--- config.mk ---
export PLATFORM = asap7
export DESIGN_NAME = micro_seq_v
export DESIGN_NICKNAME = d
export VERILOG_FILES = /design/src/rtl/micro_pkg.sv /design/src/rtl/micro_fifo.sv /design/src/rtl/micro_seq_v.sv
export SDC_FILE = /design/constraint.sdc
export NUM_CORES = 1
export LEC_CHECK = 0
export BUFFER_PORTS_ARGS = -buffer_cell BUFx2_ASAP7_75t_R
export CAP_MARGIN = 20
export CORE_MARGIN = 1
export CORE_UTILIZATION = 45
export CORNER = BC
export DETAILED_ROUTE_END_ITERATION = 16
export MAX_ROUTING_LAYER = M5
export PLACE_DENSITY = 0.71
export SLEW_MARGIN = 10
export SYNTH_ARGS = -nofsm -noshare
export SYNTH_HDL_FRONTEND = slang
export SYNTH_SLANG_ARGS = --single-unit
--- constraint.sdc ---
# times in ps, capacitances in fF
create_clock -name i_clk -period 204 [get_ports i_clk]
set_clock_uncertainty 20 [all_clocks]
set_input_delay 20.4 -clock i_clk [delete_from_list [all_inputs] [get_ports i_clk]]
set_output_delay 20.4 -clock i_clk [all_outputs]
set_load 2 [all_outputs]
--- src/rtl/micro_pkg.sv ---
// micro_pkg: request classes, the legal 4-bit bus codes, sequencer FSM states
// and the (class, select) -> code encoder shared by the issue side.
package micro_pkg;

  typedef enum logic [1:0] {
    CLS_A   = 2'd0,
    CLS_L   = 2'd1,
    CLS_B   = 2'd2,
    CLS_NOP = 2'd3
  } req_class_e;

  localparam logic [3:0] CODE_A0  = 4'b1010;
  localparam logic [3:0] CODE_A1  = 4'b1011;
  localparam logic [3:0] CODE_A2  = 4'b1100;
  localparam logic [3:0] CODE_L0  = 4'b0011;
  localparam logic [3:0] CODE_L1  = 4'b0100;
  localparam logic [3:0] CODE_L2  = 4'b0010;
  localparam logic [3:0] CODE_L3  = 4'b1110;
  localparam logic [3:0] CODE_B0  = 4'b1111;
  localparam logic [3:0] CODE_NOP = 4'b0000;

  typedef enum logic [1:0] {
    ST_IDLE  = 2'd0,
    ST_DRIVE = 2'd1,
    ST_GAP   = 2'd2
  } seq_state_e;

  typedef struct packed {
    logic       legal;
    logic [3:0] code;
  } enc_t;

  // Illegal combinations come back with legal=0 and the NOP code.
  function automatic enc_t encode_req(input logic [1:0] cls, input logic [1:0] sel);
    enc_t r;
    r.legal = 1'b1;
    r.code  = CODE_NOP;
    case (req_class_e'(cls))
      CLS_A: begin
        case (sel)
          2'd0:    r.code  = CODE_A0;
          2'd1:    r.code  = CODE_A1;
          2'd2:    r.code  = CODE_A2;
          default: r.legal = 1'b0;
        endcase
      end
      CLS_L: begin
        case (sel)
          2'd0:    r.code = CODE_L0;
          2'd1:    r.code = CODE_L1;
          2'd2:    r.code = CODE_L2;
          default: r.code = CODE_L3;
        endcase
      end
      CLS_B: begin
        if (sel == 2'd0) r.code  = CODE_B0;
        else             r.legal = 1'b0;
      end
      default: r.code = CODE_NOP;
    endcase
    return r;
  endfunction

endpackage

--- src/rtl/micro_fifo.sv ---
// micro_fifo: small synchronous FIFO holding encoded bus codes.
// Pointers carry one extra wrap bit so full/empty come from an MSB compare.
module micro_fifo #(
  parameter int DEPTH = 4,
  parameter int WIDTH = 4
) (
  input  logic             clk,
  input  logic             rst_n,
  input  logic             push,
  input  logic [WIDTH-1:0] wdata,
  input  logic             pop,
  output logic [WIDTH-1:0] rdata,
  output logic             full,
  output logic             empty
);

  localparam int AW = $clog2(DEPTH);

  logic [WIDTH-1:0] mem [DEPTH];
  logic [AW:0]      wr_ptr;
  logic [AW:0]      rd_ptr;

  // Pointer advance; callers never push when full or pop when empty.
  always_ff @(posedge clk or negedge rst_n) begin
    if (!rst_n) begin
      wr_ptr <= '0;
      rd_ptr <= '0;
    end else begin
      if (push) wr_ptr <= wr_ptr + (AW+1)'(1);
      if (pop)  rd_ptr <= rd_ptr + (AW+1)'(1);
    end
  end

  // Storage write; contents need no reset since empty masks them.
  always_ff @(posedge clk) begin
    if (push) mem[wr_ptr[AW-1:0]] <= wdata;
  end

  assign rdata = mem[rd_ptr[AW-1:0]];
  assign empty = (wr_ptr == rd_ptr);
  assign full  = (wr_ptr[AW] != rd_ptr[AW]) && (wr_ptr[AW-1:0] == rd_ptr[AW-1:0]);

endmodule

--- src/rtl/micro_seq_v.sv ---
// micro_seq_v: queues (class, select) requests as 4-bit codes and issues them
// to the micro_v decoder, holding each code HOLD_CYC cycles with a GAP_CYC gap.
// Optional build macro MICRO_SEQ_ILLEGAL_CHK_EN: drop illegal requests and raise
// a sticky o_err (cleared by i_err_clr); without it illegal requests issue as NOP.
module micro_seq_v #(
  parameter int DEPTH    = 4,
  parameter int HOLD_CYC = 1,
  parameter int GAP_CYC  = 1
) (
  input  logic       i_clk,
  input  logic       i_rst_n,
  input  logic       i_req_valid,
  input  logic [1:0] i_req_class,
  input  logic [1:0] i_req_sel,
  output logic       o_req_ready,
  output logic       o_en,
  output logic [3:0] o_code,
  output logic       o_busy
`ifdef MICRO_SEQ_ILLEGAL_CHK_EN
  ,
  output logic       o_err,
  input  logic       i_err_clr
`endif
);

  import micro_pkg::*;

  localparam int CNT_MAX = (HOLD_CYC > GAP_CYC) ? ((HOLD_CYC > 2) ? HOLD_CYC : 2)
                                                : ((GAP_CYC > 2) ? GAP_CYC : 2);
  localparam int CW = $clog2(CNT_MAX);
  localparam logic [CW-1:0] HOLD_LOAD = CW'(HOLD_CYC - 1);
  localparam logic [CW-1:0] GAP_LOAD  = CW'((GAP_CYC > 0) ? GAP_CYC - 1 : 0);

  seq_state_e    state, state_nxt;
  logic [CW-1:0] hold_cnt, hold_nxt;
  logic [CW-1:0] gap_cnt, gap_nxt;
  logic [3:0]    cur_code, code_nxt;
  logic          pop;
  logic          push;
  logic [3:0]    push_code;
  logic [3:0]    fifo_head;
  logic          fifo_full;
  logic          fifo_empty;
  logic          req_take;
  enc_t          req_enc;

  assign req_enc     = encode_req(i_req_class, i_req_sel);
  assign o_req_ready = !fifo_full;
  assign req_take    = i_req_valid && !fifo_full;
  assign o_busy      = !fifo_empty || (state != ST_IDLE);

`ifdef MICRO_SEQ_ILLEGAL_CHK_EN
  assign push      = req_take && req_enc.legal;
  assign push_code = req_enc.code;

  // Sticky illegal-request flag; a new illegal request beats a same-cycle clear.
  always_ff @(posedge i_clk or negedge i_rst_n) begin
    if (!i_rst_n)                         o_err <= 1'b0;
    else if (req_take && !req_enc.legal)  o_err <= 1'b1;
    else if (i_err_clr)                   o_err <= 1'b0;
  end
`else
  assign push      = req_take;
  assign push_code = req_enc.legal ? req_enc.code : CODE_NOP;
`endif

  micro_fifo #(
    .DEPTH (DEPTH),
    .WIDTH (4)
  ) u_fifo (
    .clk   (i_clk),
    .rst_n (i_rst_n),
    .push  (push),
    .wdata (push_code),
    .pop   (pop),
    .rdata (fifo_head),
    .full  (fifo_full),
    .empty (fifo_empty)
  );

  // FSM state, hold/gap down-counters and the code currently being driven.
  always_ff @(posedge i_clk or negedge i_rst_n) begin
    if (!i_rst_n) begin
      state    <= ST_IDLE;
      hold_cnt <= '0;
      gap_cnt  <= '0;
      cur_code <= CODE_NOP;
    end else begin
      state    <= state_nxt;
      hold_cnt <= hold_nxt;
      gap_cnt  <= gap_nxt;
      cur_code <= code_nxt;
    end
  end

  // Next-state: pop a new code on leaving IDLE, at the end of a gap, or at the
  // end of a hold when there is no gap phase.
  always_comb begin
    state_nxt = state;
    hold_nxt  = hold_cnt;
    gap_nxt   = gap_cnt;
    code_nxt  = cur_code;
    pop       = 1'b0;
    case (state)
      ST_IDLE: begin
        if (!fifo_empty) begin
          pop       = 1'b1;
          code_nxt  = fifo_head;
          hold_nxt  = HOLD_LOAD;
          state_nxt = ST_DRIVE;
        end
      end
      ST_DRIVE: begin
        if (hold_cnt != '0) begin
          hold_nxt = hold_cnt - CW'(1);
        end else if (GAP_CYC > 0) begin
          gap_nxt   = GAP_LOAD;
          state_nxt = ST_GAP;
        end else if (!fifo_empty) begin
          pop      = 1'b1;
          code_nxt = fifo_head;
          hold_nxt = HOLD_LOAD;
        end else begin
          state_nxt = ST_IDLE;
        end
      end
      ST_GAP: begin
        if (gap_cnt != '0) begin
          gap_nxt = gap_cnt - CW'(1);
        end else if (!fifo_empty) begin
          pop       = 1'b1;
          code_nxt  = fifo_head;
          hold_nxt  = HOLD_LOAD;
          state_nxt = ST_DRIVE;
        end else begin
          state_nxt = ST_IDLE;
        end
      end
      default: state_nxt = ST_IDLE;
    endcase
  end

  // Registered bus outputs, one cycle behind the FSM; code forced to NOP when idle.
  always_ff @(posedge i_clk or negedge i_rst_n) begin
    if (!i_rst_n) begin
      o_en   <= 1'b0;
      o_code <= CODE_NOP;
    end else begin
      o_en   <= (state == ST_DRIVE);
      o_code <= (state == ST_DRIVE) ? cur_code : CODE_NOP;
    end
  end

endmodule

### After elaboration in Yosys (flattened, before gate mapping)

Memories as Yosys holds them, arrays and structs flattened.
Cells that the tools add are included.

| operators by class | value |
|---|---|
| $add $sub $neg | 4 |
| eq/ne operators | 12 |
| mux-type cells | 29 |
| reductions and logical operators | 17 |

Operators by type and width:

| cell | number |
|---|---|
| 4-bit one-hot mux with 3 select lines | 3 |
| 4-bit two-way mux | 5 |
| 1-bit two-way mux | 12 |
| 4-bit one-hot mux with 2 select lines | 1 |
| 3-bit by 1-bit adder with 3-bit output (second input constant) | 2 |
| 2-bit by 1-bit equality test with 1-bit output (second input constant) | 3 |
| 2-bit equality test (second input constant) | 3 |
| 2-bit logical NOT | 3 |
| 2-bit two-way mux | 3 |
| 2-bit inequality test (second input constant) | 3 |
| 1-bit one-hot mux with 2 select lines | 3 |
| 2-bit one-hot mux with 3 select lines | 1 |
| 2-bit AND reduction | 3 |
| 2-bit nonzero test | 3 |
| 3-bit equality test | 1 |
| 1-bit one-hot mux with 3 select lines | 1 |
| 3-bit AND reduction | 1 |
| 3-bit nonzero test | 1 |
| 3-bit OR reduction | 1 |
| 2-bit equality test | 1 |
| 1-bit logical AND | 2 |
| 1-bit logical NOT | 2 |
| 1-bit subtractor (second input constant) | 2 |
| 1-bit logical OR | 1 |
| 1-bit inequality test | 1 |

| word-level totals | value |
|---|---|
| flip-flop bits (word level) | 19 |
| RAM bits | 16 |
| memories | 1 |

Memory list:

| name | words | width | read ports | clocked after memory_dff | wr ports | line | RTL |
|---|---|---|---|---|---|---|---|
| u_fifo.mem | 4 | 4 | 1 | 0 | 1 | micro_fifo.sv:19 | `logic [WIDTH-1:0] mem [DEPTH];` |

### Longest topological paths before layout

Gate-level depths: netlist of the first run.

| logic depth | value |
|---|---|
| depth in word-level cells | 6 |
| mapped depth | 6 |
| gate-level depth less buffers | 4 |

### Modules after synthesis

Synthesis of the first run repeated with hierarchy kept, for this count alone.

| unflattened totals | value |
|---|---|
| cells, all modules | 187 |
| area total of the unflattened synthesis | 25.384 um2 |

By module, submodules not included:

| module | times used | cells an instance | area each (um2) | sequential area each (um2) |
|---|---|---|---|---|
| micro_fifo | 1 | 120 | 16.053 | 6.940 |
| micro_seq_v | 1 | 67 | 9.331 | 4.549 |

### Least setup slack after synthesis of the first run

Ideal clock, no wire load.

| path | value |
|---|---|
| kind | reg-to-reg |
| from | register u_fifo.rd_ptr[1] |
| to | register u_fifo.rd_ptr[2] |
| arrival time | 157.0 ps |
| required time | 169.3 ps |
| setup slack | 12.3 ps |
| stages on the path, launching flop included | 6 |
| path buffers | 1 |
| period minus slack after synthesis | 191.7 ps |
| cell sequence | DFFASRHQNx1 > BUFx6f > XNOR2x2 > AO31x2 > OR3x1 > XOR2x2 |

| between the ends | value |
|---|---|
| cells in the longest elaborated chain, start to end | 4 |
| elaborated cells on any way between the ends | 5 |

RTL lines:

| what | line | RTL |
|---|---|---|
| start: declaration | micro_fifo.sv:21 | `logic [AW:0] rd_ptr;` |
| start signal: assignment | micro_fifo.sv:30 | `if (pop) rd_ptr <= rd_ptr + (AW+1)'(1);` |
| 3-bit equality test | micro_fifo.sv:40 | `assign empty = (wr_ptr == rd_ptr);` |
| 1-bit two-way mux | micro_seq_v.sv:106, micro_seq_v.sv:130 |  |
| 1-bit two-way mux | micro_seq_v.sv:128 | `if (gap_cnt != '0) begin` |
| 1-bit one-hot mux with 2 select lines | micro_seq_v.sv:104 | `case (state)` |

Several ways; a longest one is shown, not always the timed one.
A chain may end at the register's enable or synchronous reset.

### Worst setup path in the final report of the first run

| path | value |
|---|---|
| from | register u_fifo.rd_ptr[0] |
| to | output port o_busy |

| between the ends | value |
|---|---|
| cells in the longest elaborated chain, start to end | 3 |

RTL lines:

| what | line | RTL |
|---|---|---|
| 3-bit equality test | micro_fifo.sv:40 |  |
| 1-bit logical NOT | - |  |
| 1-bit logical OR | micro_seq_v.sv:50 | `assign o_busy = !fifo_empty \|\| (state != ST_IDLE);` |
| end: declaration | micro_seq_v.sv:18 | `output logic o_busy` |

Every way passes these cells.

==> qor.csv, run 1 <==
stage;metric;value;unit
setup_path;Worst EP arrival;179;ps
clock_tree;CTS Sinks;34;
clock_tree;CTS max path bufs;2;
floorplan;I/O Pins;14;
setup_path;Crit Path Max Fanout;3;
finish;# nets final;248;
setup_path;CP Cell Sequence;BUFx3 > XNOR2x2 > AND5x1 > INVx1 > BUFx3;
finish;Antenna Cells;0;
routing;drt drc;0;
global_routing;first-pass GRT wire length;691;um
timing;Rel. slew slack;0.8229;
logic_synthesis;largest cells by area after synthesis;DFFASRHQNx1 27%, DFFHQNx1 18%, AO21x1 5.9%;
setup_path;reg2reg path depth;7;
timing;Final Cycle Share;1.074;
floorplan;die area;90.52;sq um
power;P_leak;0.01713;uW
clock_tree;Clock transition at path regs;23;ps
timing;Final Max Slew Viols;0;
timing;worst setup margin;-15.10;ps
finish;Area growth syn-to-layout;23.58;%
floorplan;chip height;9.514;um
global_routing;vias in the first global route;1569;
logic_synthesis;cell taking the most area after synthesis;DFFASRHQNx1;
logic_synthesis;synth warn;1;
setup_path;critical path launch point;u_fifo.rd_ptr[0];
routing;post-route ant nets;0;
status;failing checks;negative setup slack;
setup_path;Top delay family on crit path;flip-flops;
placed_design;port bufs;13;
setup_path;Crit-path slowest cell;DFFASRHQNx1;
clock_tree;root buf cell;BUFx2;
setup_path;r2r endpoint;cur_code[2];
setup_path;RR Startpoint;u_fifo.rd_ptr[0];
global_routing;GRT Util Overall;0.07890;
finish;proportion of layout cells with a drive suffix above 1;0.4050;
min_path;Hold Crit Endpoint;u_fifo.mem[3][1];
min_path;Hold Path Origin;i_req_class[0];
placed_design;placed cell areas;28.75;sq um
setup_path;Worst R2R Setup Slack;0.6;ps
setup_path;crit path capture type;output pin;
run;max_cap viols;0;
clock_tree;number of buffers created by CTS;5;
clock_tree;H-tree depth;2;
setup_path;Crit Path Class;reg -> out;
routing;via count;1657;
min_path;Hold Crit Class;in -> reg;
routing;1st-pass router iterations;3;
timing;worst-margin pin slew;56.67;ps
global_routing;Congestion Overflow GR;0;
routing;total wire length;423;um
setup_path;Worst Path Buf+Inv;3;
floorplan;Die W;9.514;um
routing;wire length per cell;1.429;um
timing;Final Hold Fails;0;
status;outcome;finished, violations left;
power;power per cell area;55280;nW/um^2
finish;most common cell after layout, fill and taps aside;INVx1;
placed_design;RePlAce Congestion;0.5526;
setup_path;Required @ worst endpoint;164;ps
power;Peak supply drop;12470;uV
timing;RSZ-0062 raised after global routing;true;
timing;Final Critical Period;219.1;ps
routing;vias per std cell;5.598;
logic_synthesis;syn avg cell area;0.1404;sq um
finish;most frequent cells in the layout;32 x INVx1, 24 x BUFx3, 22 x BUFx2;
routing;DR iter-0 viols;25;
floorplan;Initial Util;0.4678;
timing;# setup viols final;2;
setup_path;Critical Path Source Type;register;
placed_design;dpl ws;5.702;ps
logic_synthesis;cells after synthesis;181;
setup_path;max incr delay on CP;48;ps
logic_synthesis;post-synth top area share;0.2685;
timing;Max Clock Freq;4564;MHz
floorplan;row count;27;
clock_tree;Skew-Pair Late Insertion Delay;38;ps
finish;Final Cell Area;31.41;sq um
logic_synthesis;Netlist cell types;29;
global_routing;pin count of the biggest net entering global routing;20;
clock_tree;CTS tree;built;
placed_design;Detailed Place HPWL;294.1;um
floorplan;core area;54.33;sq um
setup_path;cell repeated most along the worst path;BUFx3;
min_path;hold depth;4;
logic_synthesis;Cell Area, Synth;25.41;sq um
logic_synthesis;number of synthesized register bits;34;
logic_synthesis;sequential area share after synthesis;0.4521;
[per-stage QoR]
stage / utilization / hold WS, ps / TNS, ps / total power, uW / cells
after floorplan: - / -16.50 / 0 / 1310 / 198
after global routing: 0.5781 / 8.825 / -39.83 / 1794 / 296
after CTS: 0.5649 / 0.6227 / -30.61 / 1657 / 289
after detailed placement: 0.5293 / 8.671 / 0 / 1427 / 268
final: 0.5781 / 9.676 / -26.60 / 1736 / 296
after global placement: 0.5293 / 8.430 / 0 / 1421 / 268
[power by group]
part / internal [uW] / leakage (uW) / switching (uW)
registers: 460 / 0.00453 / 68.5
logic: 600 / 0.0121 / 454
clock network: 68.2 / 0.000478 / 84.8
[repair_timing]
action | CTS | global route
setup buffers | 8 | 6
setup endpoints to repair | 2 | 11
gates resized for setup | 6 | 2
hold endpoints to repair | 22 | 4
pin swaps | 5 | 5
cloned | 0 | 0
hold buffers | 5 | 1
[flip-flops by register name, indices dropped and copies added (netlist names)]
name           cells
o_en               1
u_fifo.mem        16
u_fifo.rd_ptr      3
state              2
cur_code           4
o_code             4
hold_cnt           1
u_fifo.wr_ptr      3
[cells in the mapped netlist]
cell type,count
NAND2x2,2
DFFHQNx1,16
NOR2x1,1
AND2x2,4
OR3x1,6
OAI21x1,6
XNOR2x2,5
NAND3x1,1
XOR2x2,5
AND4x1,2
AND5x1,1
XOR2x1,2
OA21x2,13
OA31x2,1
BUFx2,3
NAND2x1,14
AND3x1,11
MAJx2,1
AO21x2,1
AO21x1,17
OR3x2,1
AO31x2,2
OA211x2,9
TIEHIx1,1
BUFx6f,4
INVx1,32
BUFx3,1
AO22x1,1
DFFASRHQNx1,18
[logic make-up after synthesis]
logic type                 count (synthesis)  share of synthesized area
xor gates and xnor gates                  12                    0.07688
DFF                                       34                     0.4521
AOI/OAI and AO/OA                         50                     0.2157
adders and majority gates                  1                   0.005164
other                                      1                   0.001721
buffers and inverters                     40                    0.09007
and+or+nand+nor                           43                     0.1583
[cell type report]
type	count	area (sq um)
sequential	34	11.49
multi-input combinational	106	11.66
fill	311	22.92
clock buffer	8	0.7144
tap	54	1.575
tie	18	0.7873
timing repair buffer	44	3.776
inverter	32	1.400
[metal layers]
layer,track usage,vias to the layer above,wire length [um]
M4,0.02480,6,26
M2,0.1357,915,176
M3,0.1185,45,212
M1,-,691,-
M5,0.01679,0,7
M6,-,0,0
M7,-,-,0
[worst max path at each step]
stage	end	slack, ps	cells past startpoint
after floorplan	u_fifo.rd_ptr[2]	12	5
after global placement	u_fifo.rd_ptr[2]	9	5
after detailed placement	u_fifo.rd_ptr[2]	6	5
after CTS	o_busy	-17	5
after global routing	o_busy	-20	5
final	o_busy	-15	5
[tightest hold or removal path, cell delays in order]
cell	delay, ps
BUFx2	10
BUFx2	16
AO21x1	25
OAI21x1	9
(Power assumes the default switching activity.)
==> run 2, diff against run 1 <==
--- a/config.mk
+++ b/config.mk
@@ -13,2 +13,4 @@
 export DETAILED_ROUTE_END_ITERATION = 16
+export GPL_TIMING_DRIVEN = 0
+export HOLD_SLACK_MARGIN = 3.0
 export MAX_ROUTING_LAYER = M5
==> constraint.sdc (replaced) <==
# times in ps, capacitances in fF
create_clock -name i_clk -period 204 [get_ports i_clk]
set_clock_uncertainty 20 [all_clocks]
set_input_delay 40.8 -clock i_clk [delete_from_list [all_inputs] [get_ports i_clk]]
set_output_delay 40.8 -clock i_clk [all_outputs]
set_load 2 [all_outputs]
==> qor.csv, run 2 (same netlist as run 1, synthesis figures left out) <==
stage;metric;value;unit;change
placed_design;RePlAce Congestion;0.5325;;-3.6%
placed_design;Detailed Place HPWL;284.4;um;-3.3%
routing;total wire length;407;um;-3.8%
floorplan;chip height;9.514;um;unchanged
global_routing;pin count of the biggest net entering global routing;19;;-5.0%
clock_tree;number of buffers created by CTS;5;;unchanged
routing;DR iter-0 viols;11;;-56%
clock_tree;Skew-Pair Late Insertion Delay;38;ps;about the same
clock_tree;CTS tree;built;;
timing;Final Max Slew Viols;0;;unchanged
setup_path;Worst Path Buf+Inv;3;;unchanged
timing;# setup viols final;2;;unchanged
setup_path;CP Cell Sequence;BUFx6f > XNOR2x2 > AND5x2 > INVx2 > BUFx3;;
power;total power;1710;uW;-1.5%
floorplan;die area;90.52;sq um;unchanged
power;P_leak;0.01666;uW;-2.8%
run;max_cap viols;0;;unchanged
timing;worst setup margin;-26.87;ps;-11.77 ps
global_routing;first-pass GRT wire length;685;um;-0.87%
status;outcome;finished, violations left;;
setup_path;crit path capture type;output pin;;
setup_path;Critical Path Source Type;register;;
setup_path;Crit Path Max Fanout;3;;unchanged
timing;Final Hold Fails;0;;unchanged
finish;Area growth syn-to-layout;22.09;%;
timing;Rel. slew slack;0.8188;;-0.004113
timing;Final Critical Period;230.9;ps;+11.77 ps
min_path;Hold Crit Class;in -> async;;
clock_tree;Clock transition at path regs;24;ps;about the same
clock_tree;CTS Sinks;34;;unchanged
clock_tree;CTS max path bufs;2;;unchanged
routing;1st-pass router iterations;2;;-1
finish;Antenna Cells;0;;unchanged
global_routing;Congestion Overflow GR;0;;unchanged
timing;Max Clock Freq;4331;MHz;-5.1%
setup_path;Worst EP arrival;170;ps;-9 ps
finish;proportion of layout cells with a drive suffix above 1;0.3872;;-0.01772
global_routing;GRT Util Overall;0.07839;;-0.0005115
routing;post-route ant nets;0;;unchanged
clock_tree;H-tree depth;2;;unchanged
placed_design;port bufs;11;;-2
routing;drt drc;0;;unchanged
finish;Largest register FFs;16;;unchanged
power;Peak supply drop;8601;uV;-31%
floorplan;row count;27;;unchanged
setup_path;Crit-path slowest cell;DFFASRHQNx1;;
global_routing;vias in the first global route;1560;;-0.57%
routing;vias per std cell;5.637;;+0.69%
routing;wire length per cell;1.408;um;-1.5%
finish;# nets final;241;;-2.8%
timing;WHS;8.571;ps;-1.105 ps
finish;most common cell after layout, fill and taps aside;INVx1;;
finish;most frequent cells in the layout;31 x INVx1, 20 x BUFx3, 20 x BUFx2;;
routing;via count;1629;;-1.7%
setup_path;Top delay family on crit path;flip-flops;;
timing;Final Cycle Share;1.132;;+0.05772
setup_path;Crit Path Class;reg -> out;;
floorplan;Initial Util;0.4678;;unchanged
floorplan;Die W;9.514;um;unchanged
floorplan;I/O Pins;14;;unchanged
status;failing checks;negative setup slack;;
timing;RSZ-0062 raised after global routing;true;;
power;power per cell area;55110;nW/um^2;-0.31%
setup_path;max incr delay on CP;45;ps;-2 ps
setup_path;Required @ worst endpoint;143;ps;-20 ps
floorplan;core area;54.33;sq um;unchanged
timing;worst-margin pin slew;57.99;ps;+1.316 ps
clock_tree;root buf cell;BUFx2;;
run 2: cell count changes in the layout (fill, tap and decap cells not counted), sizes merged:
cell | previous run | this run
BUF | 52 | 45
run 2: through the flow:
step,instance area [sq um],util,instances,setup TNS (ps),setup WS [ps]
after global routing,31.03,0.5711,289,-60.03,-34.04
after global placement,28.53,0.5252,263,-0.2141,-0.2141
after CTS,30.52,0.5617,284,-63.11,-30.35
after floorplan,26.16,-,198,0,12.33
after detailed placement,28.53,0.5252,263,0,0.06384
final,31.03,0.5711,289,-44.75,-26.87
run 2: worst paths after layout:
check	slack [ps]	endpoint	startpoint	cells past startpoint
max	-27	o_busy	u_fifo.rd_ptr[1]	5
min	9	u_fifo.rd_ptr[2]	i_rst_n	3
max reg2reg	4	u_fifo.rd_ptr[2]	u_fifo.rd_ptr[1]	6
min reg2reg	21	state[1]	hold_cnt	1
max in group asynchronous	141	u_fifo.rd_ptr[0]	i_rst_n	3
min in group i_clk	17	u_fifo.mem[3][1]	i_req_class[0]	3
run 2: timing repair:
item	in CTS	in global routing
hold endpoints to repair	18	0
pin swaps	8	9
endpoints found under the setup margin	2	4
setup buffers	11	7
cloned	0	0
gates resized for setup	4	2
hold buffers	2	0
run 2: layer usage:
layer	vias up	global-route usage	wire length, um
M7	-	-	0
M3	47	0.1156	197
M6	0	-	0
M1	676	-	-
M4	7	0.02297	21
M5	0	0.01679	7
M2	899	0.1387	181
run 2: worst reg2reg max path, stage by stage, from the launching register on:
cell,delay (ps)
DFFASRHQNx1,45
BUFx6f,15
XNOR2x2,26
BUFx3,15
AO31x2,17
OR3x1,24
XOR2x2,26
run 2: area by class of cell:
cell class                      instances  area, sq um
Clock buffer                            8       0.7873
Buffer                                  7       0.7436
Multi-Input combinational cell        106        11.77
Sequential cell                        34        11.49
Tap cell                               54        1.575
Tie cell                               18       0.7873
Timing Repair Buffer                   30        2.464
Inverter                               32        1.414
Fill cell                             305        23.30
run 2: power by group:
group          total [uW]  leakage, uW  internal (uW)  switching, uW
Sequential            529      0.00453            460           69.6
Clock                 171     0.000576           83.9           87.2
Combinational        1010       0.0115            568            442
==> run 3, diff against run 2 <==
- CTS_BUF_LIST: unset -> BUFx8_ASAP7_75t_R
==> qor.csv, run 3 (same netlist as run 1, synthesis figures left out) <==
stage;metric;value;unit;change
status;outcome;finished, violations left;;
status;failing checks;negative setup slack;;
floorplan;I/O Pins;14;;unchanged
setup_path;Critical Path Source Type;register;;
placed_design;Detailed Place HPWL;284.4;um;unchanged
timing;Final Max Slew Viols;0;;unchanged
global_routing;Congestion Overflow GR;0;;unchanged
global_routing;GRT Util Overall;0.07870;;+0.0003169
placed_design;RePlAce Congestion;0.5325;;unchanged
clock_tree;H-tree depth;2;;unchanged
floorplan;row count;27;;unchanged
power;Clk pwr share;0.129;;+0.029
power;power per cell area;56250;nW/um^2;+2.1%
routing;max layer used;M5;;
clock_tree;CTS max path bufs;2;;unchanged
clock_tree;number of buffers created by CTS;5;;unchanged
power;Internal;1153;uW;+3.8%
routing;DR iter-0 viols;11;;unchanged
floorplan;Die W;9.514;um;unchanged
timing;# setup viols final;6;;+4
timing;Rel. slew slack;0.8202;;+0.001386
clock_tree;CTS Sinks;34;;unchanged
setup_path;RR Startpoint;u_fifo.wr_ptr[1];;
routing;via count;1610;;-1.2%
clock_tree;Skew-Pair Late Insertion Delay;36;ps;-2 ps
min_path;Hold Crit Class;in -> async;;
finish;Largest register FFs;16;;unchanged
clock_tree;root buf cell;BUFx8;;
global_routing;first-pass GRT wire length;687;um;+0.29%
routing;post-route ant nets;0;;unchanged
finish;Area growth syn-to-layout;22.43;%;
floorplan;Initial Util;0.4678;;unchanged
setup_path;Crit Path Max Fanout;2;;-1
routing;wire length per cell;1.423;um;+1.0%
finish;post-route non-filler standard cell count;286;;-1.0%
power;P_leak;0.01695;uW;+1.8%
finish;proportion of layout cells with a drive suffix above 1;0.3750;;-0.01223
clock_tree;Clock transition at path regs;11;ps;-13 ps
finish;# nets final;238;;-1.2%
routing;total wire length;407;um;unchanged
clock_tree;CTS tree;built;;
setup_path;r2r endpoint;u_fifo.wr_ptr[2];;
routing;M2 WL;182;um;+0.55%
finish;most frequent cells in the layout;33 x INVx1, 18 x DFFASRHQNx1, 18 x TIEHIx1;;
timing;worst-margin pin slew;57.54;ps;-0.4436 ps
setup_path;crit path capture type;output pin;;
power;switching power;597.1;uW;-0.22%
global_routing;pin count of the biggest net entering global routing;19;;unchanged
placed_design;dpl cells;263;;unchanged
power;Gate power share;0.567;;-0.023
timing;RSZ-0062 raised after global routing;true;;
finish;Antenna Cells;0;;unchanged
routing;vias per std cell;5.629;;-0.13%
routing;M3 routed WL;196;um;-0.51%
setup_path;Worst R2R Setup Slack;-4;ps;-8 ps
setup_path;reg2reg path depth;7;;+1
run;max_cap viols;0;;unchanged
setup_path;Required @ worst endpoint;143;ps;about the same
finish;fillcell total;299;;-2.0%
power;switching share of power;0.3411;;-0.008877
setup_path;Crit Path Class;reg -> out;;
floorplan;chip height;9.514;um;unchanged
placed_design;port bufs;11;;unchanged
timing;Final Hold Fails;0;;unchanged
routing;drt drc;0;;unchanged
finish;most common cell after layout, fill and taps aside;INVx1;;
global_routing;vias in the first global route;1571;;+0.71%
routing;M4 routed WL;19;um;-9.5%
floorplan;core area;54.33;sq um;unchanged
routing;1st-pass router iterations;2;;unchanged
setup_path;Worst EP arrival;171;ps;about the same
timing;Final Cycle Share;1.135;;+0.002887
timing;Setup TNS;-59.63;ps;-14.88 ps
timing;worst setup margin;-27.46;ps;-0.5890 ps
timing;Max Clock Freq;4320;MHz;-0.25%
power;Peak supply drop;8952;uV;+4.1%
power;Seq pwr share;0.304;;-0.006
timing;Final Critical Period;231.5;ps;+0.5890 ps
floorplan;die area;90.52;sq um;unchanged
[run 3: power by group through the flow]
stage               clock network (uW)  registers, uW  logic (uW)
global placement                     0            543         859
CTS                                228            533         970
finish                             225            533         993
global route                       233            539        1040
floorplan                            0            537         774
detailed placement                   0            545         862
[run 3: timing repair]
action / 4_1_cts / 5_1_grt
hold buffers: 1 / 0
setup buffers: 11 / 5
resized for setup: 3 / 3
pin swaps: 8 / 4
endpoints found under the hold margin: 18 / 0
setup endpoints to repair: 2 / 5
[run 3: how the worst max path moves through the flow]
| stage | startpoint | end |
|---|---|---|
| CTS | u_fifo.rd_ptr[1] | o_busy |
| detailed placement | u_fifo.wr_ptr[2] | o_req_ready |
| global placement | u_fifo.wr_ptr[2] | o_req_ready |
| floorplan | u_fifo.rd_ptr[1] | u_fifo.rd_ptr[2] |
| global route | u_fifo.wr_ptr[1] | o_req_ready |
| finish | u_fifo.wr_ptr[1] | o_req_ready |
[run 3: area by class of cell]
cell class	instances	area [sq um]	share of cell area
multi-input cells	106	11.66	0.3749
flip-flops and latches	34	11.49	0.3693
repair buffers	27	2.304	0.07404
well taps	54	1.575	0.05061
inverters	32	1.400	0.04499
clock buffers	6	1.050	0.03374
tie cells	18	0.7873	0.02530
plain buffers	7	0.7436	0.02390
clock inverters	2	0.1021	0.003280
[run 3: metal layers]
| metal | GRT usage | vias up |
|---|---|---|
| M7 | - | - |
| M6 | - | 0 |
| M5 | 0.01967 | 0 |
| M4 | 0.02159 | 7 |
| M3 | 0.1185 | 43 |
| M2 | 0.1354 | 890 |
| M1 | - | 670 |
[run 3: per-stage QoR]
step | hold WS [ps] | total power [uW] | setup slack [ps] | cell area, sq um | utilization
2_1_floorplan | 3.897 | 1310 | 12.33 | 26.16 | -
3_3_place_gp | 21.03 | 1402 | -0.2141 | 28.53 | 0.5252
3_5_place_dp | 21.42 | 1407 | 0.06384 | 28.53 | 0.5252
4_1_cts | 3.592 | 1730 | -24.07 | 30.78 | 0.5666
5_1_grt | 4.396 | 1807 | -29.45 | 31.11 | 0.5727
6_report | 3.273 | 1750 | -27.46 | 31.11 | 0.5727
[run 3: critical path, cell delays in order (launching register included)]
cell         delay [ps]
DFFASRHQNx1          44
BUFx6f               16
BUFx6f               12
XOR2x1               18
OR3x1                27
BUFx3                17
